The PDK used here is ASAP7 with modified .lib files: the timing, capacitance and power values were changed, while the .lef, .gds and wire RC files are unchanged. All results below are for the modified .lib, and differ from what the original PDK gives.

--- src/rtl/regfile_param_if.sv ---
// Bus bundle for regfile_param: one byte-enabled write port, two registered read ports
// and the clear-sweep busy flag.
interface regfile_param_if #(
    parameter int DATA_WIDTH = 32,
    parameter int ADDR_WIDTH = 5
) ();
    logic                    we;
    logic [ADDR_WIDTH-1:0]   wr_addr;
    logic [DATA_WIDTH-1:0]   wr_data;
    logic [DATA_WIDTH/8-1:0] wr_be;
    logic [ADDR_WIDTH-1:0]   rd_addr_1;
    logic [ADDR_WIDTH-1:0]   rd_addr_2;
    logic [DATA_WIDTH-1:0]   rd_data_1;
    logic [DATA_WIDTH-1:0]   rd_data_2;
    logic                    init_busy;

    modport master (
        output we, wr_addr, wr_data, wr_be, rd_addr_1, rd_addr_2,
        input  rd_data_1, rd_data_2, init_busy
    );

    modport slave (
        input  we, wr_addr, wr_data, wr_be, rd_addr_1, rd_addr_2,
        output rd_data_1, rd_data_2, init_busy
    );
endinterface

--- src/rtl/regfile_param.sv ---
// Parametrised register file: byte-enabled write, two registered read ports with
// optional write-first bypass, optional hardwired-zero entry 0, clear sweep after reset.
module regfile_param #(
    parameter int DATA_WIDTH = 32,
    parameter int ADDR_WIDTH = 5,
    parameter bit ZERO_REG0  = 1'b1,
    parameter bit BYPASS_EN  = 1'b1
) (
    input  logic           clk,
    input  logic           rst,
    regfile_param_if.slave bus
);
    localparam int          DEPTH  = 2 ** ADDR_WIDTH;
    localparam int unsigned NBYTES = DATA_WIDTH / 8;

    typedef enum logic {
        ST_CLEAR,
        ST_RUN
    } state_t;

    state_t                r_state;
    state_t                w_state_nxt;
    logic [ADDR_WIDTH-1:0] r_ptr;
    logic [DATA_WIDTH-1:0] r_mem [DEPTH];
    logic [DATA_WIDTH-1:0] r_rd_data_1;
    logic [DATA_WIDTH-1:0] r_rd_data_2;
    logic [DATA_WIDTH-1:0] w_rd_nxt_1;
    logic [DATA_WIDTH-1:0] w_rd_nxt_2;
    logic [DATA_WIDTH-1:0] w_old;
    logic [DATA_WIDTH-1:0] w_merged;
    logic                  w_wr_en;

    always_ff @(posedge clk) begin
        if (rst) begin
            r_state <= ST_CLEAR;
        end else begin
            r_state <= w_state_nxt;
        end
    end

    always_comb begin
        w_state_nxt = r_state;
        w_wr_en     = 1'b0;
        case (r_state)
            ST_CLEAR: begin
                if (r_ptr == '1) begin
                    w_state_nxt = ST_RUN;
                end
            end
            ST_RUN: begin
                w_wr_en = bus.we && !(ZERO_REG0 && (bus.wr_addr == '0));
            end
            default: begin
                w_state_nxt = ST_CLEAR;
            end
        endcase
    end

    // Byte-wise merge of the write data over the current entry; feeds both the
    // array write and the bypass path so the two always agree.
    always_comb begin
        w_old    = r_mem[bus.wr_addr];
        w_merged = w_old;
        for (int unsigned i = 0; i < NBYTES; i++) begin
            if (bus.wr_be[i]) begin
                w_merged[8*i +: 8] = bus.wr_data[8*i +: 8];
            end
        end
    end

    always_comb begin
        w_rd_nxt_1 = r_mem[bus.rd_addr_1];
        w_rd_nxt_2 = r_mem[bus.rd_addr_2];
        if (BYPASS_EN && w_wr_en && (bus.rd_addr_1 == bus.wr_addr)) begin
            w_rd_nxt_1 = w_merged;
        end
        if (BYPASS_EN && w_wr_en && (bus.rd_addr_2 == bus.wr_addr)) begin
            w_rd_nxt_2 = w_merged;
        end
        if (ZERO_REG0 && (bus.rd_addr_1 == '0)) begin
            w_rd_nxt_1 = '0;
        end
        if (ZERO_REG0 && (bus.rd_addr_2 == '0)) begin
            w_rd_nxt_2 = '0;
        end
    end

    always_ff @(posedge clk) begin
        if (rst) begin
            r_ptr       <= '0;
            r_rd_data_1 <= '0;
            r_rd_data_2 <= '0;
        end else if (r_state == ST_CLEAR) begin
            r_mem[r_ptr] <= '0;
            r_ptr        <= r_ptr + 1'b1;
            r_rd_data_1  <= '0;
            r_rd_data_2  <= '0;
        end else begin
            if (w_wr_en) begin
                r_mem[bus.wr_addr] <= w_merged;
            end
            r_rd_data_1 <= w_rd_nxt_1;
            r_rd_data_2 <= w_rd_nxt_2;
        end
    end

    assign bus.rd_data_1 = r_rd_data_1;
    assign bus.rd_data_2 = r_rd_data_2;
    assign bus.init_busy = (r_state == ST_CLEAR);
endmodule

--- src/flat_wrapper.sv ---
// flat-port wrapper written by rule: the top's interface ports become plain ports
module regfile_param_flat 
#(
    parameter int DATA_WIDTH = 32,
    parameter int ADDR_WIDTH = 5,
    parameter bit ZERO_REG0  = 1'b1,
    parameter bit BYPASS_EN  = 1'b1
)
  (clk, rst, bus_we, bus_wr_addr, bus_wr_data, bus_wr_be, bus_rd_addr_1, bus_rd_addr_2, bus_rd_data_1, bus_rd_data_2, bus_init_busy);
  regfile_param_if #(.DATA_WIDTH(DATA_WIDTH), .ADDR_WIDTH(ADDR_WIDTH)) bus_i ();
  input  logic clk;
  input  logic rst;
  input wire logic [$bits(bus_i.we)-1:0] bus_we;
  input wire logic [$bits(bus_i.wr_addr)-1:0] bus_wr_addr;
  input wire logic [$bits(bus_i.wr_data)-1:0] bus_wr_data;
  input wire logic [$bits(bus_i.wr_be)-1:0] bus_wr_be;
  input wire logic [$bits(bus_i.rd_addr_1)-1:0] bus_rd_addr_1;
  input wire logic [$bits(bus_i.rd_addr_2)-1:0] bus_rd_addr_2;
  output wire logic [$bits(bus_i.rd_data_1)-1:0] bus_rd_data_1;
  output wire logic [$bits(bus_i.rd_data_2)-1:0] bus_rd_data_2;
  output wire logic [$bits(bus_i.init_busy)-1:0] bus_init_busy;
  assign bus_i.we = bus_we;
  assign bus_i.wr_addr = bus_wr_addr;
  assign bus_i.wr_data = bus_wr_data;
  assign bus_i.wr_be = bus_wr_be;
  assign bus_i.rd_addr_1 = bus_rd_addr_1;
  assign bus_i.rd_addr_2 = bus_rd_addr_2;
  assign bus_rd_data_1 = bus_i.rd_data_1;
  assign bus_rd_data_2 = bus_i.rd_data_2;
  assign bus_init_busy = bus_i.init_busy;
  regfile_param #(.DATA_WIDTH(DATA_WIDTH), .ADDR_WIDTH(ADDR_WIDTH), .ZERO_REG0(ZERO_REG0), .BYPASS_EN(BYPASS_EN)) u_core (.clk(clk), .rst(rst), .bus(bus_i));
endmodule
--- config.mk ---
export PLATFORM = asap7
export DESIGN_NAME = regfile_param_flat
export DESIGN_NICKNAME = d
export VERILOG_FILES = /design/src/rtl/regfile_param_if.sv /design/src/rtl/regfile_param.sv /design/src/flat_wrapper.sv
export SDC_FILE = /design/constraint.sdc
export NUM_CORES = 2
export LEC_CHECK = 0
export ABC_CLOCK_PERIOD_IN_PS = 230
export BUFFER_PORTS_ARGS = -buffer_cell BUFx2_ASAP7_75t_R
export CAP_MARGIN = 25
export CORE_MARGIN = 0.5
export CORE_UTILIZATION = 35
export CORNER = TC
export CTS_CLUSTER_DIAMETER = 10
export DETAILED_ROUTE_END_ITERATION = 10
export PLACE_DENSITY = 0.57
export SLEW_MARGIN = 20
export SYNTH_ARGS = -nofsm -noshare
export SYNTH_HDL_FRONTEND = slang
export SYNTH_SLANG_ARGS = --single-unit
export TC_NLDM_LIB_FILES = /design/modified/asap7sc7p5t_AO_RVT_TT_nldm_211120.lib /design/modified/asap7sc7p5t_INVBUF_RVT_TT_nldm_220122.lib /design/modified/asap7sc7p5t_OA_RVT_TT_nldm_211120.lib /design/modified/asap7sc7p5t_SIMPLE_RVT_TT_nldm_211120.lib /design/modified/asap7sc7p5t_SEQ_RVT_TT_nldm_220123.lib
--- constraint.sdc ---
# times in ps, capacitances in fF
create_clock -name clk -period 230 [get_ports clk]
set_input_delay 46 -clock clk [delete_from_list [all_inputs] [get_ports clk]]
set_output_delay 46 -clock clk [all_outputs]
set_load 0.5 [all_outputs]
--- asap7_excerpts/config.mk ---
# Some lines of asap7/config.mk
# A value set with ?= is a default, which the design's own settings replace.
export DONT_USE_CELLS          = *x1p*_ASAP7* *xp*_ASAP7*
export DONT_USE_CELLS          += SDF* ICG*
export MIN_ROUTING_LAYER       ?= M2
export MIN_CLK_ROUTING_LAYER   ?= M4
export MAX_ROUTING_LAYER       ?= M7
--- asap7_excerpts/tech.lef ---
# Some lines of asap7/lef/asap7_tech_1x_201209.lef
LAYER M1
  TYPE ROUTING ;
  DIRECTION VERTICAL ;
  PITCH 0.036 ;
  WIDTH 0.018 ;
END M1
LAYER M2
  TYPE ROUTING ;
  DIRECTION HORIZONTAL ;
  WIDTH 0.018 ;
  PITCH 0.045 0.036 ;
END M2
LAYER M3
  TYPE ROUTING ;
  DIRECTION VERTICAL ;
  PITCH 0.036 ;
  WIDTH 0.018 ;
END M3
LAYER M4
  TYPE ROUTING ;
  DIRECTION HORIZONTAL ;
  PITCH 0.048 ;
  WIDTH 0.024 ;
END M4
LAYER M5
  TYPE ROUTING ;
  DIRECTION VERTICAL ;
  PITCH 0.048 ;
  WIDTH 0.024 ;
END M5
LAYER M6
  TYPE ROUTING ;
  DIRECTION HORIZONTAL ;
  PITCH 0.064 ;
  WIDTH 0.032 ;
END M6
LAYER M7
  TYPE ROUTING ;
  DIRECTION VERTICAL ;
  PITCH 0.064 ;
  WIDTH 0.032 ;
  TYPE ROUTING ;
  DIRECTION VERTICAL ;
END M7
# Some lines of asap7/lef/asap7sc7p5t_28_R_1x_220121a.lef
SITE asap7sc7p5t
  CLASS CORE ;
  SIZE 0.054 BY 0.270 ;
END asap7sc7p5t
--- asap7_excerpts/setRC.tcl ---
# Some lines of asap7/setRC.tcl
# kohm/um and fF/um, for estimates until the routed wires are extracted.
set_layer_rc -layer M2 -resistance 4.62311E-02 -capacitance 1.84542E-01
set_layer_rc -layer M3 -resistance 3.63251E-02 -capacitance 1.53955E-01
set_layer_rc -layer M4 -resistance 2.03083E-02 -capacitance 1.89434E-01
set_layer_rc -layer M5 -resistance 1.93005E-02 -capacitance 1.71593E-01
set_layer_rc -layer M6 -resistance 1.18619E-02 -capacitance 1.76146E-01
set_layer_rc -layer M7 -resistance 1.25311E-02 -capacitance 1.47030E-01
set_wire_rc -signal -resistance 3.23151E-02 -capacitance 1.73323E-01
set_wire_rc -clock -resistance 5.13971E-02 -capacitance 1.44549E-01
--- asap7_excerpts/modified/cells.lib ---
/* Modified .lib (not the original ASAP7 values) */
/* Excerpt of the modified library that the flow read. Cells: for some kinds of gate, the type with
   the most total area after synthesis. Some cells of the worst setup path after synthesis are
   included. Some of that path's arcs have their delay table, with only the index points near the
   path's slews and loads. Where several tables fit an arc's edges, the slowest sets its delay;
   tables that set no delay on this path are left out. Further tables are examples, with their first
   few index points only. All files have the units and conditions of the first. Everything else is
   left out. */
/* /design/modified/asap7sc7p5t_AO_RVT_TT_nldm_211120.lib (modified) */
library (asap7sc7p5t_AO_RVT_TT_nldm_211120) {
  delay_model : table_lookup;
  capacitive_load_unit (1,ff);
  leakage_power_unit : "1pW";
  time_unit : "1ps";
  voltage_unit : "1V";
  nom_voltage : 0.7;
  lu_table_template (delay_template_7x7_x1) {
    variable_1 : input_net_transition;
    variable_2 : total_output_net_capacitance;
  }
  cell (AO21x1_ASAP7_75t_R) {
    area : 0.08748;
    leakage_power () {
      value : 139.533;
    }
    pin (Y) {
      direction : output;
      function : "(A1 * A2) + (B)";
      max_capacitance : 46.08;
      timing () {
        related_pin : "A1";
        timing_sense : positive_unate;
        timing_type : combinational;
        cell_rise (delay_template_7x7_x1) {
          index_1 ("5, 10");
          index_2 ("0.72, 1.44, 2.88");
          values ( \
            "11.2751, 13.4881, 17.5094", \
            "12.0243, 14.2362, 18.2538" \
          );
        }
      }
    }
    pin (A1) {
      direction : input;
      capacitance : 0.45594;
    }
    pin (A2) {
      direction : input;
      capacitance : 0.467416;
    }
    pin (B) {
      direction : input;
      capacitance : 0.468004;
    }
  }
}
/* /design/modified/asap7sc7p5t_INVBUF_RVT_TT_nldm_220122.lib (modified) */
library (asap7sc7p5t_INVBUF_RVT_TT_nldm_211120) {
  lu_table_template (delay_template_7x7_x1) {
    variable_1 : input_net_transition;
    variable_2 : total_output_net_capacitance;
  }
  cell (BUFx2_ASAP7_75t_R) {
    area : 0.0729;
    leakage_power () {
      value : 167.804;
    }
    pin (Y) {
      direction : output;
      function : "A";
      max_capacitance : 92.16;
    }
    pin (A) {
      direction : input;
      capacitance : 0.438109;
    }
  }
  cell (BUFx3_ASAP7_75t_R) {
    area : 0.08748;
    pin (Y) {
      direction : output;
      function : "A";
      max_capacitance : 92.16;
      timing () {
        related_pin : "A";
        timing_sense : positive_unate;
        timing_type : combinational;
        cell_fall (delay_template_7x7_x1) {
          index_1 ("5, 10, 20, 40");
          index_2 ("1.44, 2.88, 5.76, 11.52");
          values ( \
            "8.48615, 9.62202, 11.539, 14.9305", \
            "9.34978, 10.4889, 12.405, 15.8081", \
            "11.2315, 12.3606, 14.2661, 17.5828", \
            "14.3966, 15.5844, 17.5531, 20.9688" \
          );
        }
      }
    }
    pin (A) {
      direction : input;
      capacitance : 0.516264;
    }
  }
  cell (INVx1_ASAP7_75t_R) {
    area : 0.04374;
    leakage_power () {
      value : 62.9253;
    }
    pin (Y) {
      direction : output;
      function : "!A";
      max_capacitance : 46.08;
      timing () {
        related_pin : "A";
        timing_sense : negative_unate;
        timing_type : combinational;
        cell_rise (delay_template_7x7_x1) {
          index_1 ("5, 10, 20");
          index_2 ("0.72, 1.44, 2.88");
          values ( \
            "5.18036, 7.38094, 11.6816", \
            "6.52452, 8.71193, 12.9847", \
            "8.6949, 11.4514, 15.8735" \
          );
        }
      }
    }
    pin (A) {
      direction : input;
      capacitance : 0.464946;
    }
  }
}
/* /design/modified/asap7sc7p5t_OA_RVT_TT_nldm_211120.lib (modified) */
library (asap7sc7p5t_OA_RVT_TT_nldm_211120) {
  lu_table_template (delay_template_7x7_x1) {
    variable_1 : input_net_transition;
    variable_2 : total_output_net_capacitance;
  }
  power_lut_template (power_template_7x7_x1) {
    variable_1 : input_transition_time;
    variable_2 : total_output_net_capacitance;
  }
  cell (OA211x2_ASAP7_75t_R) {
    area : 0.11664;
    leakage_power () {
      value : 107.743;
    }
    pin (Y) {
      direction : output;
      function : "(A1 * B * C) + (A2 * B * C)";
      max_capacitance : 92.16;
      internal_power () {
        related_pin : "C";
        when : "(!A1 * A2 * B)";
        rise_power (power_template_7x7_x1) {
          index_1 ("5, 10, 20");
          index_2 ("1.44, 2.88, 5.76");
          values ( \
            "0.1861, 0.192213, 0.200023", \
            "0.184151, 0.190401, 0.198748", \
            "0.182763, 0.188534, 0.196379" \
          );
        }
      }
    }
    pin (A1) {
      direction : input;
      capacitance : 0.366069;
    }
    pin (A2) {
      direction : input;
      capacitance : 0.387681;
    }
    pin (B) {
      direction : input;
      capacitance : 0.295359;
    }
    pin (C) {
      direction : input;
      capacitance : 0.303341;
    }
  }
  cell (OAI22x1_ASAP7_75t_R) {
    area : 0.1458;
    pin (Y) {
      direction : output;
      function : "(!A1 * !A2) + (!B1 * !B2)";
      max_capacitance : 46.08;
      timing () {
        related_pin : "A2";
        timing_sense : negative_unate;
        timing_type : combinational;
        when : "(!A1 * B1 * !B2)";
        cell_rise (delay_template_7x7_x1) {
          index_1 ("5, 10");
          index_2 ("2.88, 5.76");
          values ( \
            "12.9658, 20.7216", \
            "13.9676, 21.8589" \
          );
        }
      }
    }
    pin (A1) {
      direction : input;
      capacitance : 0.802703;
    }
    pin (A2) {
      direction : input;
      capacitance : 0.90615;
    }
    pin (B1) {
      direction : input;
      capacitance : 0.734061;
    }
    pin (B2) {
      direction : input;
      capacitance : 0.841343;
    }
  }
}
/* /design/modified/asap7sc7p5t_SIMPLE_RVT_TT_nldm_211120.lib (modified) */
library (asap7sc7p5t_SIMPLE_RVT_TT_nldm_211120) {
  lu_table_template (delay_template_7x7_x1) {
    variable_1 : input_net_transition;
    variable_2 : total_output_net_capacitance;
  }
  power_lut_template (power_template_7x7_x1) {
    variable_1 : input_transition_time;
    variable_2 : total_output_net_capacitance;
  }
  cell (AND2x2_ASAP7_75t_R) {
    area : 0.08748;
    leakage_power () {
      value : 161.769;
    }
    pin (Y) {
      direction : output;
      function : "(A * B)";
      max_capacitance : 92.16;
    }
    pin (A) {
      direction : input;
      capacitance : 0.396327;
    }
    pin (B) {
      direction : input;
      capacitance : 0.431584;
    }
  }
  cell (AND3x1_ASAP7_75t_R) {
    area : 0.08748;
    pin (Y) {
      direction : output;
      function : "(A * B * C)";
      max_capacitance : 46.08;
      timing () {
        related_pin : "C";
        timing_sense : positive_unate;
        timing_type : combinational;
        cell_fall (delay_template_7x7_x1) {
          index_1 ("10, 20");
          index_2 ("0.72, 1.44");
          values ( \
            "10.9183, 12.6408", \
            "13.1149, 14.8324" \
          );
        }
      }
    }
    pin (A) {
      direction : input;
      capacitance : 0.483599;
    }
    pin (B) {
      direction : input;
      capacitance : 0.453472;
    }
    pin (C) {
      direction : input;
      capacitance : 0.452878;
    }
  }
  cell (NAND2x1_ASAP7_75t_R) {
    area : 0.08748;
    leakage_power () {
      value : 64.7772;
    }
    pin (Y) {
      direction : output;
      function : "(!A) + (!B)";
      max_capacitance : 46.08;
      timing () {
        related_pin : "A";
        timing_sense : negative_unate;
        timing_type : combinational;
        cell_rise (delay_template_7x7_x1) {
          index_1 ("5, 10, 20");
          index_2 ("0.72, 1.44, 2.88");
          values ( \
            "7.67905, 9.87256, 14.1509", \
            "8.94845, 11.214, 15.478", \
            "11.6555, 13.8783, 18.1952" \
          );
        }
      }
      internal_power () {
        related_pin : "B";
        rise_power (power_template_7x7_x1) {
          index_1 ("5, 10");
          index_2 ("0.72, 1.44, 2.88");
          values ( \
            "0.162872, 0.169351, 0.174598", \
            "0.156464, 0.16154, 0.167412" \
          );
        }
      }
    }
    pin (A) {
      direction : input;
      capacitance : 0.871361;
    }
    pin (B) {
      direction : input;
      capacitance : 0.871491;
    }
  }
  cell (NOR2x1_ASAP7_75t_R) {
    area : 0.08748;
    leakage_power () {
      value : 57.444;
    }
    pin (Y) {
      direction : output;
      function : "(!A * !B)";
      max_capacitance : 46.08;
      timing () {
        related_pin : "A";
        timing_sense : negative_unate;
        timing_type : combinational;
        cell_rise (delay_template_7x7_x1) {
          index_1 ("5, 10, 20");
          index_2 ("0.72, 1.44");
          values ( \
            "7.40693, 9.64603", \
            "8.60691, 10.8637", \
            "10.5121, 13.0233" \
          );
        }
      }
    }
    pin (A) {
      direction : input;
      capacitance : 0.700952;
    }
    pin (B) {
      direction : input;
      capacitance : 0.712026;
    }
  }
  cell (OR3x1_ASAP7_75t_R) {
    area : 0.08748;
    leakage_power () {
      value : 100.762;
    }
    pin (Y) {
      direction : output;
      function : "(A) + (B) + (C)";
      max_capacitance : 46.08;
    }
    pin (A) {
      direction : input;
      capacitance : 0.425886;
    }
    pin (B) {
      direction : input;
      capacitance : 0.398205;
    }
    pin (C) {
      direction : input;
      capacitance : 0.398411;
    }
  }
  cell (OR5x1_ASAP7_75t_R) {
    area : 0.11664;
    pin (Y) {
      direction : output;
      function : "(A) + (B) + (C) + (D) + (E)";
      max_capacitance : 46.08;
      timing () {
        related_pin : "B";
        timing_sense : positive_unate;
        timing_type : combinational;
        cell_fall (delay_template_7x7_x1) {
          index_1 ("5, 10");
          index_2 ("1.44, 2.88");
          values ( \
            "22.8517, 26.5599", \
            "23.403, 27.0955" \
          );
        }
      }
      timing () {
        related_pin : "D";
        timing_sense : positive_unate;
        timing_type : combinational;
        cell_fall (delay_template_7x7_x1) {
          index_1 ("5, 10");
          index_2 ("2.88, 5.76, 11.52");
          values ( \
            "28.8127, 34.861, 45.3195", \
            "29.388, 35.4447, 45.9245" \
          );
        }
      }
    }
    pin (A) {
      direction : input;
      capacitance : 0.371996;
    }
    pin (B) {
      direction : input;
      capacitance : 0.33816;
    }
    pin (C) {
      direction : input;
      capacitance : 0.336964;
    }
    pin (D) {
      direction : input;
      capacitance : 0.337418;
    }
    pin (E) {
      direction : input;
      capacitance : 0.36428;
    }
  }
  cell (XNOR2x2_ASAP7_75t_R) {
    area : 0.16038;
    leakage_power () {
      value : 243.633;
    }
    pin (Y) {
      direction : output;
      function : "(A * B) + (!A * !B)";
      max_capacitance : 92.16;
      timing () {
        related_pin : "B";
        timing_sense : negative_unate;
        timing_type : combinational;
        when : "!A";
        cell_fall (delay_template_7x7_x1) {
          index_1 ("10, 20, 40, 80");
          index_2 ("1.44, 2.88, 5.76");
          values ( \
            "19.5872, 21.5785, 24.8491", \
            "21.031, 23.0357, 26.3019", \
            "23.189, 25.191, 28.4546", \
            "26.2851, 28.2726, 31.5263" \
          );
        }
      }
    }
    pin (A) {
      direction : input;
      capacitance : 0.81703;
    }
    pin (B) {
      direction : input;
      capacitance : 0.789892;
    }
  }
}
/* /design/modified/asap7sc7p5t_SEQ_RVT_TT_nldm_220123.lib (modified) */
library (asap7sc7p5t_SEQ_RVT_TT_nldm_220123) {
  lu_table_template (delay_template_7x7) {
    variable_1 : input_net_transition;
    variable_2 : total_output_net_capacitance;
  }
  power_lut_template (passive_power_template_7x1) {
    variable_1 : input_transition_time;
  }
  cell (DFFHQNx1_ASAP7_75t_R) {
    area : 0.2916;
    leakage_power () {
      value : 160.816;
    }
    pin (QN) {
      direction : output;
      function : "IQN";
      max_capacitance : 46.08;
      timing () {
        related_pin : "CLK";
        timing_sense : non_unate;
        timing_type : rising_edge;
        cell_rise (delay_template_7x7) {
          index_1 ("5, 10");
          index_2 ("0.72, 1.44, 2.88");
          values ( \
            "37.9773, 41.9244, 48.3529", \
            "39.3752, 43.3267, 49.7565" \
          );
        }
      }
    }
    pin (CLK) {
      direction : input;
      capacitance : 0.403526;
      internal_power () {
        when : "(!D * !QN)";
        fall_power (passive_power_template_7x1) {
          index_1 ("5, 10, 20");
          values ( \
            "0.338564, 0.336539, 0.333059" \
          );
        }
      }
    }
    pin (D) {
      direction : input;
      capacitance : 0.474999;
    }
    ff (IQN,IQNN) {
      clocked_on : "CLK";
      next_state : "!D";
    }
  }
}
(results with the modified .lib)
## Use of the excerpt's cells after synthesis

Cells by type:

| library cell | count | area (µm²) |
|---|---|---|
| DFFHQNx1 | 1094 | 319.010 |
| OA211x2 | 1318 | 153.732 |
| NAND2x1 | 1644 | 143.817 |
| AO21x1 | 1156 | 101.127 |
| BUFx2 | 1197 | 87.261 |
| NOR2x1 | 854 | 74.708 |
| INVx1 | 658 | 28.781 |
| OR3x1 | 193 | 16.884 |
| AND2x2 | 133 | 11.635 |
| AND3x1 | 78 | 6.823 |
| BUFx3 | 73 | 6.386 |
| XNOR2x2 | 13 | 2.085 |
| OR5x1 | 4 | 0.467 |
| OAI22x1 | 1 | 0.146 |
| types not in the excerpt (25) | 978 | 112.456 |
| all cells | 9394 | 1065.317 |

## Worst setup path after synthesis, arc by arc

Ideal clock, no wire load.

| launch | value |
|---|---|
| kind | input port to flip-flop |
| input arrival | 46.0 ps |

Arcs:

| library cell | arc | edge in and out | input transition (ps) | load (fF) | cell delay (ps) |
|---|---|---|---|---|---|
| BUFx3 | A to Y | fall to fall | 0.0 | 3.28 | 9.0 |
| OR5x1 | D to Y | fall to fall | 6.2 | 3.73 | 30.7 |
| AND3x1 | C to Y | fall to fall | 18.9 | 1.32 | 14.3 |
| BUFx3 | A to Y | fall to fall | 7.8 | 4.64 | 11.3 |
| OAI22x1 | A2 to Y | fall to rise | 7.7 | 3.63 | 15.6 |
| XNOR2x2 | B to Y | rise to fall | 29.3 | 0.34 | 20.5 |
| OR5x1 | B to Y | fall to fall | 4.6 | 1.92 | 24.0 |
| BUFx3 | A to Y | fall to fall | 12.7 | 3.20 | 11.2 |
| OA211x2 | C to Y | fall to fall | 6.1 | 0.44 | 23.5 |
| OA21x2 | A2 to Y | fall to fall | 8.3 | 0.52 | 15.2 |
| BUFx3 | A to Y | fall to fall | 5.6 | 0.47 | 7.8 |

| end of the path | value |
|---|---|
| arrival | 229.2 ps |
| data required time | 226.6 ps |
| path slack | -2.6 ps |

(results with the modified .lib)
==> out/qor.csv <==
metric,value,unit
synth_top_area_cell,DFFHQNx1,
start_util,35.1,%
wire_per_inst,4.00,µm
synth_cell_types,39,
yosysTopAreaCellShare,29.9,%
finClkSkew,7.65,ps
yosys-top-cells-area,"DFFHQNx1, OA211x2, NAND2x1",
crit_start,u_core.r_state$_SDFF_PP0_,
fp-row-count,204,
synth_comb_area_leader,compound AO/OA/AOI/OAI gates,
die_h,56.2,µm
nNetsFinal,9361,
wl_m3,18.4,mm
maxUsedRoutingLayer,M7,
ys_warn_count,1,
htreeDepth,3,
p_sw_share,32.2,%
period_share,100,%
synthXorXnorAreaFrac,0.276,%
setup_viol,1,
drc,0,
place_ws,-15.8,ps
critPathMaxFanout,15,
power_density,11000,nW/µm²
cp-start-kind,flop,
synth_fa_ha_area_share,0,%
ys_ff_latch,1094,
slew_violations,0,
critPathArrivalTime,269,ps
clkPwrFrac,44.9,%
rsz0062_at_grt,yes,
io_buffers,118,
synth_most_common_cell,NAND2x1,
path_clk_slew,8,ps
n_antenna_cell,0,
path_common_cell,BUFx3,
status,finished with violations,
m2_length,13.6,mm
gp_congestion,0.659,
timing.rr.end,u_core.bus.rd_data_1[3]$_SDFF_PP0_,
yosysSeqAreaShare,29.9,%
grt_pass1_wl,53.6,mm
dieArea,3160,µm²
tightest_slew,93.2,ps
numPlacedInstances,9829,
grt_pass1_vias,75000,
crit_path_end,u_core.bus.rd_data_1[3]$_SDFF_PP0_,
grt_remaining_overflow,0,
cts-root-buf,BUFx16f,
finalHoldViolations,0,
cts_buffers,88,
cp_slowest_cell,DFFHQNx1,
r2r_slack,-0.1,ps
instances_no_fill,9996,
clk_path_buf_depth,3,
relSlewSlack,70.9,%
ys_top_cells_by_count,"NAND2x1, OA211x2, BUFx2, AO21x1, DFFHQNx1",
drv_cap,0,
finalInstanceArea,1170,µm²
finalWirelength,40.0,mm
wl_m4,6.19,mm
min_path_type,primary input to flop,
avgSynthCellArea,0.113,µm²
grt_max_degree,45,
p_int,8.73,mW
grt_use_total,14.5,%
hold_ws,18.9,ps
antenna_left,0,
irDropWorstVdd,6.33,mV
r2r_start,u_core.r_state$_SDFF_PP0_,
drt-initial-drc-count,2866,
cts_sinks,1094,
fin_crit,230,ps
via_count,93000,
viasPerCell,9.31,
r2r_cells,10,
p_leak,1070,nW
p_sw,4.15,mW
setup_ws,-0.150,ps
ys.flop_type,DFFHQNx1,
share_comb_of_total_power,22.7,%
syn_area,1070,µm²
syn-instance-count,9394,
synth-compound-area-share,32.8,%
required,269,ps
violations,negative setup slack,
synthArstFlopShare,0,%
drtPass1Iterations,5,
path_class,flop to flop,
io_pins,119,
dp_hpwl,28.9,mm
dieWidth,56.2,µm
syn_to_final_growth,9.44,%
fmax,4350,MHz
critPathCaptureType,flop,
slowest_delay,47,ps
cts_tree,done,
placement.cell_area,1110,µm²
pwr-share-seq,32.4,%
synth.net_count,9448,
drive_gt1_share,36.6,%
design.core.area,3030,µm²
clock_latency,53,ps
path_cells,NOR2x2 > BUFx3 > AND3x1 > AOI21x1 > XNOR2x2 > AND5x2 > BUFx6f > BUFx3 > AND4x1 > OA21x2,
synthSimpleGateAreaFrac,25.4,%
-- layout make-up --
class | count | area (µm²)
clock buffers | 111 | 42.8
flip-flops and latches | 1094 | 319
repair buffers | 1099 | 122
inverters | 659 | 29.0
multi-input cells | 6365 | 623
fillers | 14300 | 1870
clock inverters | 54 | 12.4
well taps | 614 | 17.9
-- power groups by stage --
| stage | sequential, mW | combinational [mW] | clock [mW] |
|---|---|---|---|
| 2_1_floorplan | 4.16 | 2.31 | 0 |
| 3_3_place_gp | 4.22 | 2.84 | 0 |
| 3_5_place_dp | 4.22 | 2.85 | 0 |
| 4_1_cts | 4.18 | 2.87 | 5.76 |
| 5_1_grt | 4.20 | 3.02 | 5.95 |
| 6_report | 4.17 | 2.93 | 5.77 |
-- cells in the final DEF, fill, tap and decap left out, types with 15 or more instances in the layout --
| cell | netlist | layout |
|---|---|---|
| OR3x1 | 193 | 193 |
| BUFx3 | 73 | 521 |
| OR4x1 | 86 | 86 |
| BUFx24 | 0 | 88 |
| NOR2x1 | 854 | 854 |
| AO33x2 | 24 | 24 |
| BUFx2 | 1197 | 117 |
| OAI21x1 | 34 | 34 |
| OA22x2 | 15 | 15 |
| OA21x2 | 488 | 488 |
| AO21x1 | 1156 | 1155 |
| NAND2x1 | 1644 | 1644 |
| BUFx6f | 1 | 462 |
| DFFHQNx1 | 1094 | 1094 |
| OR2x2 | 27 | 27 |
| AO221x1 | 38 | 38 |
| INVx1 | 658 | 653 |
| AND2x2 | 133 | 133 |
| OA211x2 | 1318 | 1318 |
| AO32x1 | 52 | 51 |
| AND4x1 | 15 | 15 |
| OA33x2 | 130 | 130 |
| AND3x1 | 78 | 77 |
| AO22x1 | 30 | 30 |
-- cell families after synthesis --
family,count (synthesis)
AO/OA/AOI/OAI,3292
AND/OR/NAND/NOR,3055
flip-flops,1094
buffers and inverters,1935
XOR/XNOR,18
-- sequential cells by signal (all words and copies together), names as in the netlist --
name                  count
u_core.bus.rd_data_1     32
u_core.bus.rd_data_2     32
u_core.r_mem           1024
u_core.r_ptr              5
u_core.r_state            1
-- stage by stage --
step / total power, mW / setup TNS (ps) / util [%]
2_1_floorplan: 6.48 / 0 / -
3_3_place_gp: 7.06 / -5889 / 36.6
3_5_place_dp: 7.08 / -5476 / 36.6
4_1_cts: 12.8 / 0 / 38.4
5_1_grt: 13.2 / -2.58 / 38.4
6_report: 12.9 / -0.150 / 38.4
-- metal layers --
layer,vias up,track usage [%]
M7,-,0.521
M6,26,0.182
M5,55,3.54
M4,920,5.50
M3,8615,28.4
M2,51500,33.0
M1,32000,-
-- worst max-delay path, delay by kind of cell, from the launching register on --
kind,cells,cell delay (ps)
flops,1,47
buf+inv,3,35
compound gates,2,26
xor+xnor,1,18
simple gates,4,78
-- what timing repair did --
item,in CTS,in global routing
setup buffers,0,1
endpoints found under the hold margin,1,0
hold buffers,1,0
setup endpoints to repair,0,7
resized for setup,0,2
-- how the worst min path moves through the flow --
stage,startpoint,to,slack (ps),cells past startpoint
floorplan,u_core.r_mem[0][0]$_DFFE_PP_,u_core.r_mem[0][0]$_DFFE_PP_,38,1
global placement,u_core.r_mem[0][22]$_DFFE_PP_,u_core.r_mem[0][22]$_DFFE_PP_,39,1
detailed placement,u_core.r_mem[0][22]$_DFFE_PP_,u_core.r_mem[0][22]$_DFFE_PP_,39,1
CTS,rst,u_core.r_state$_SDFF_PP0_,0.5,4
global route,rst,u_core.r_state$_SDFF_PP0_,12,4
finish,rst,u_core.r_state$_SDFF_PP0_,19,4
(Power assumes the default switching activity.)
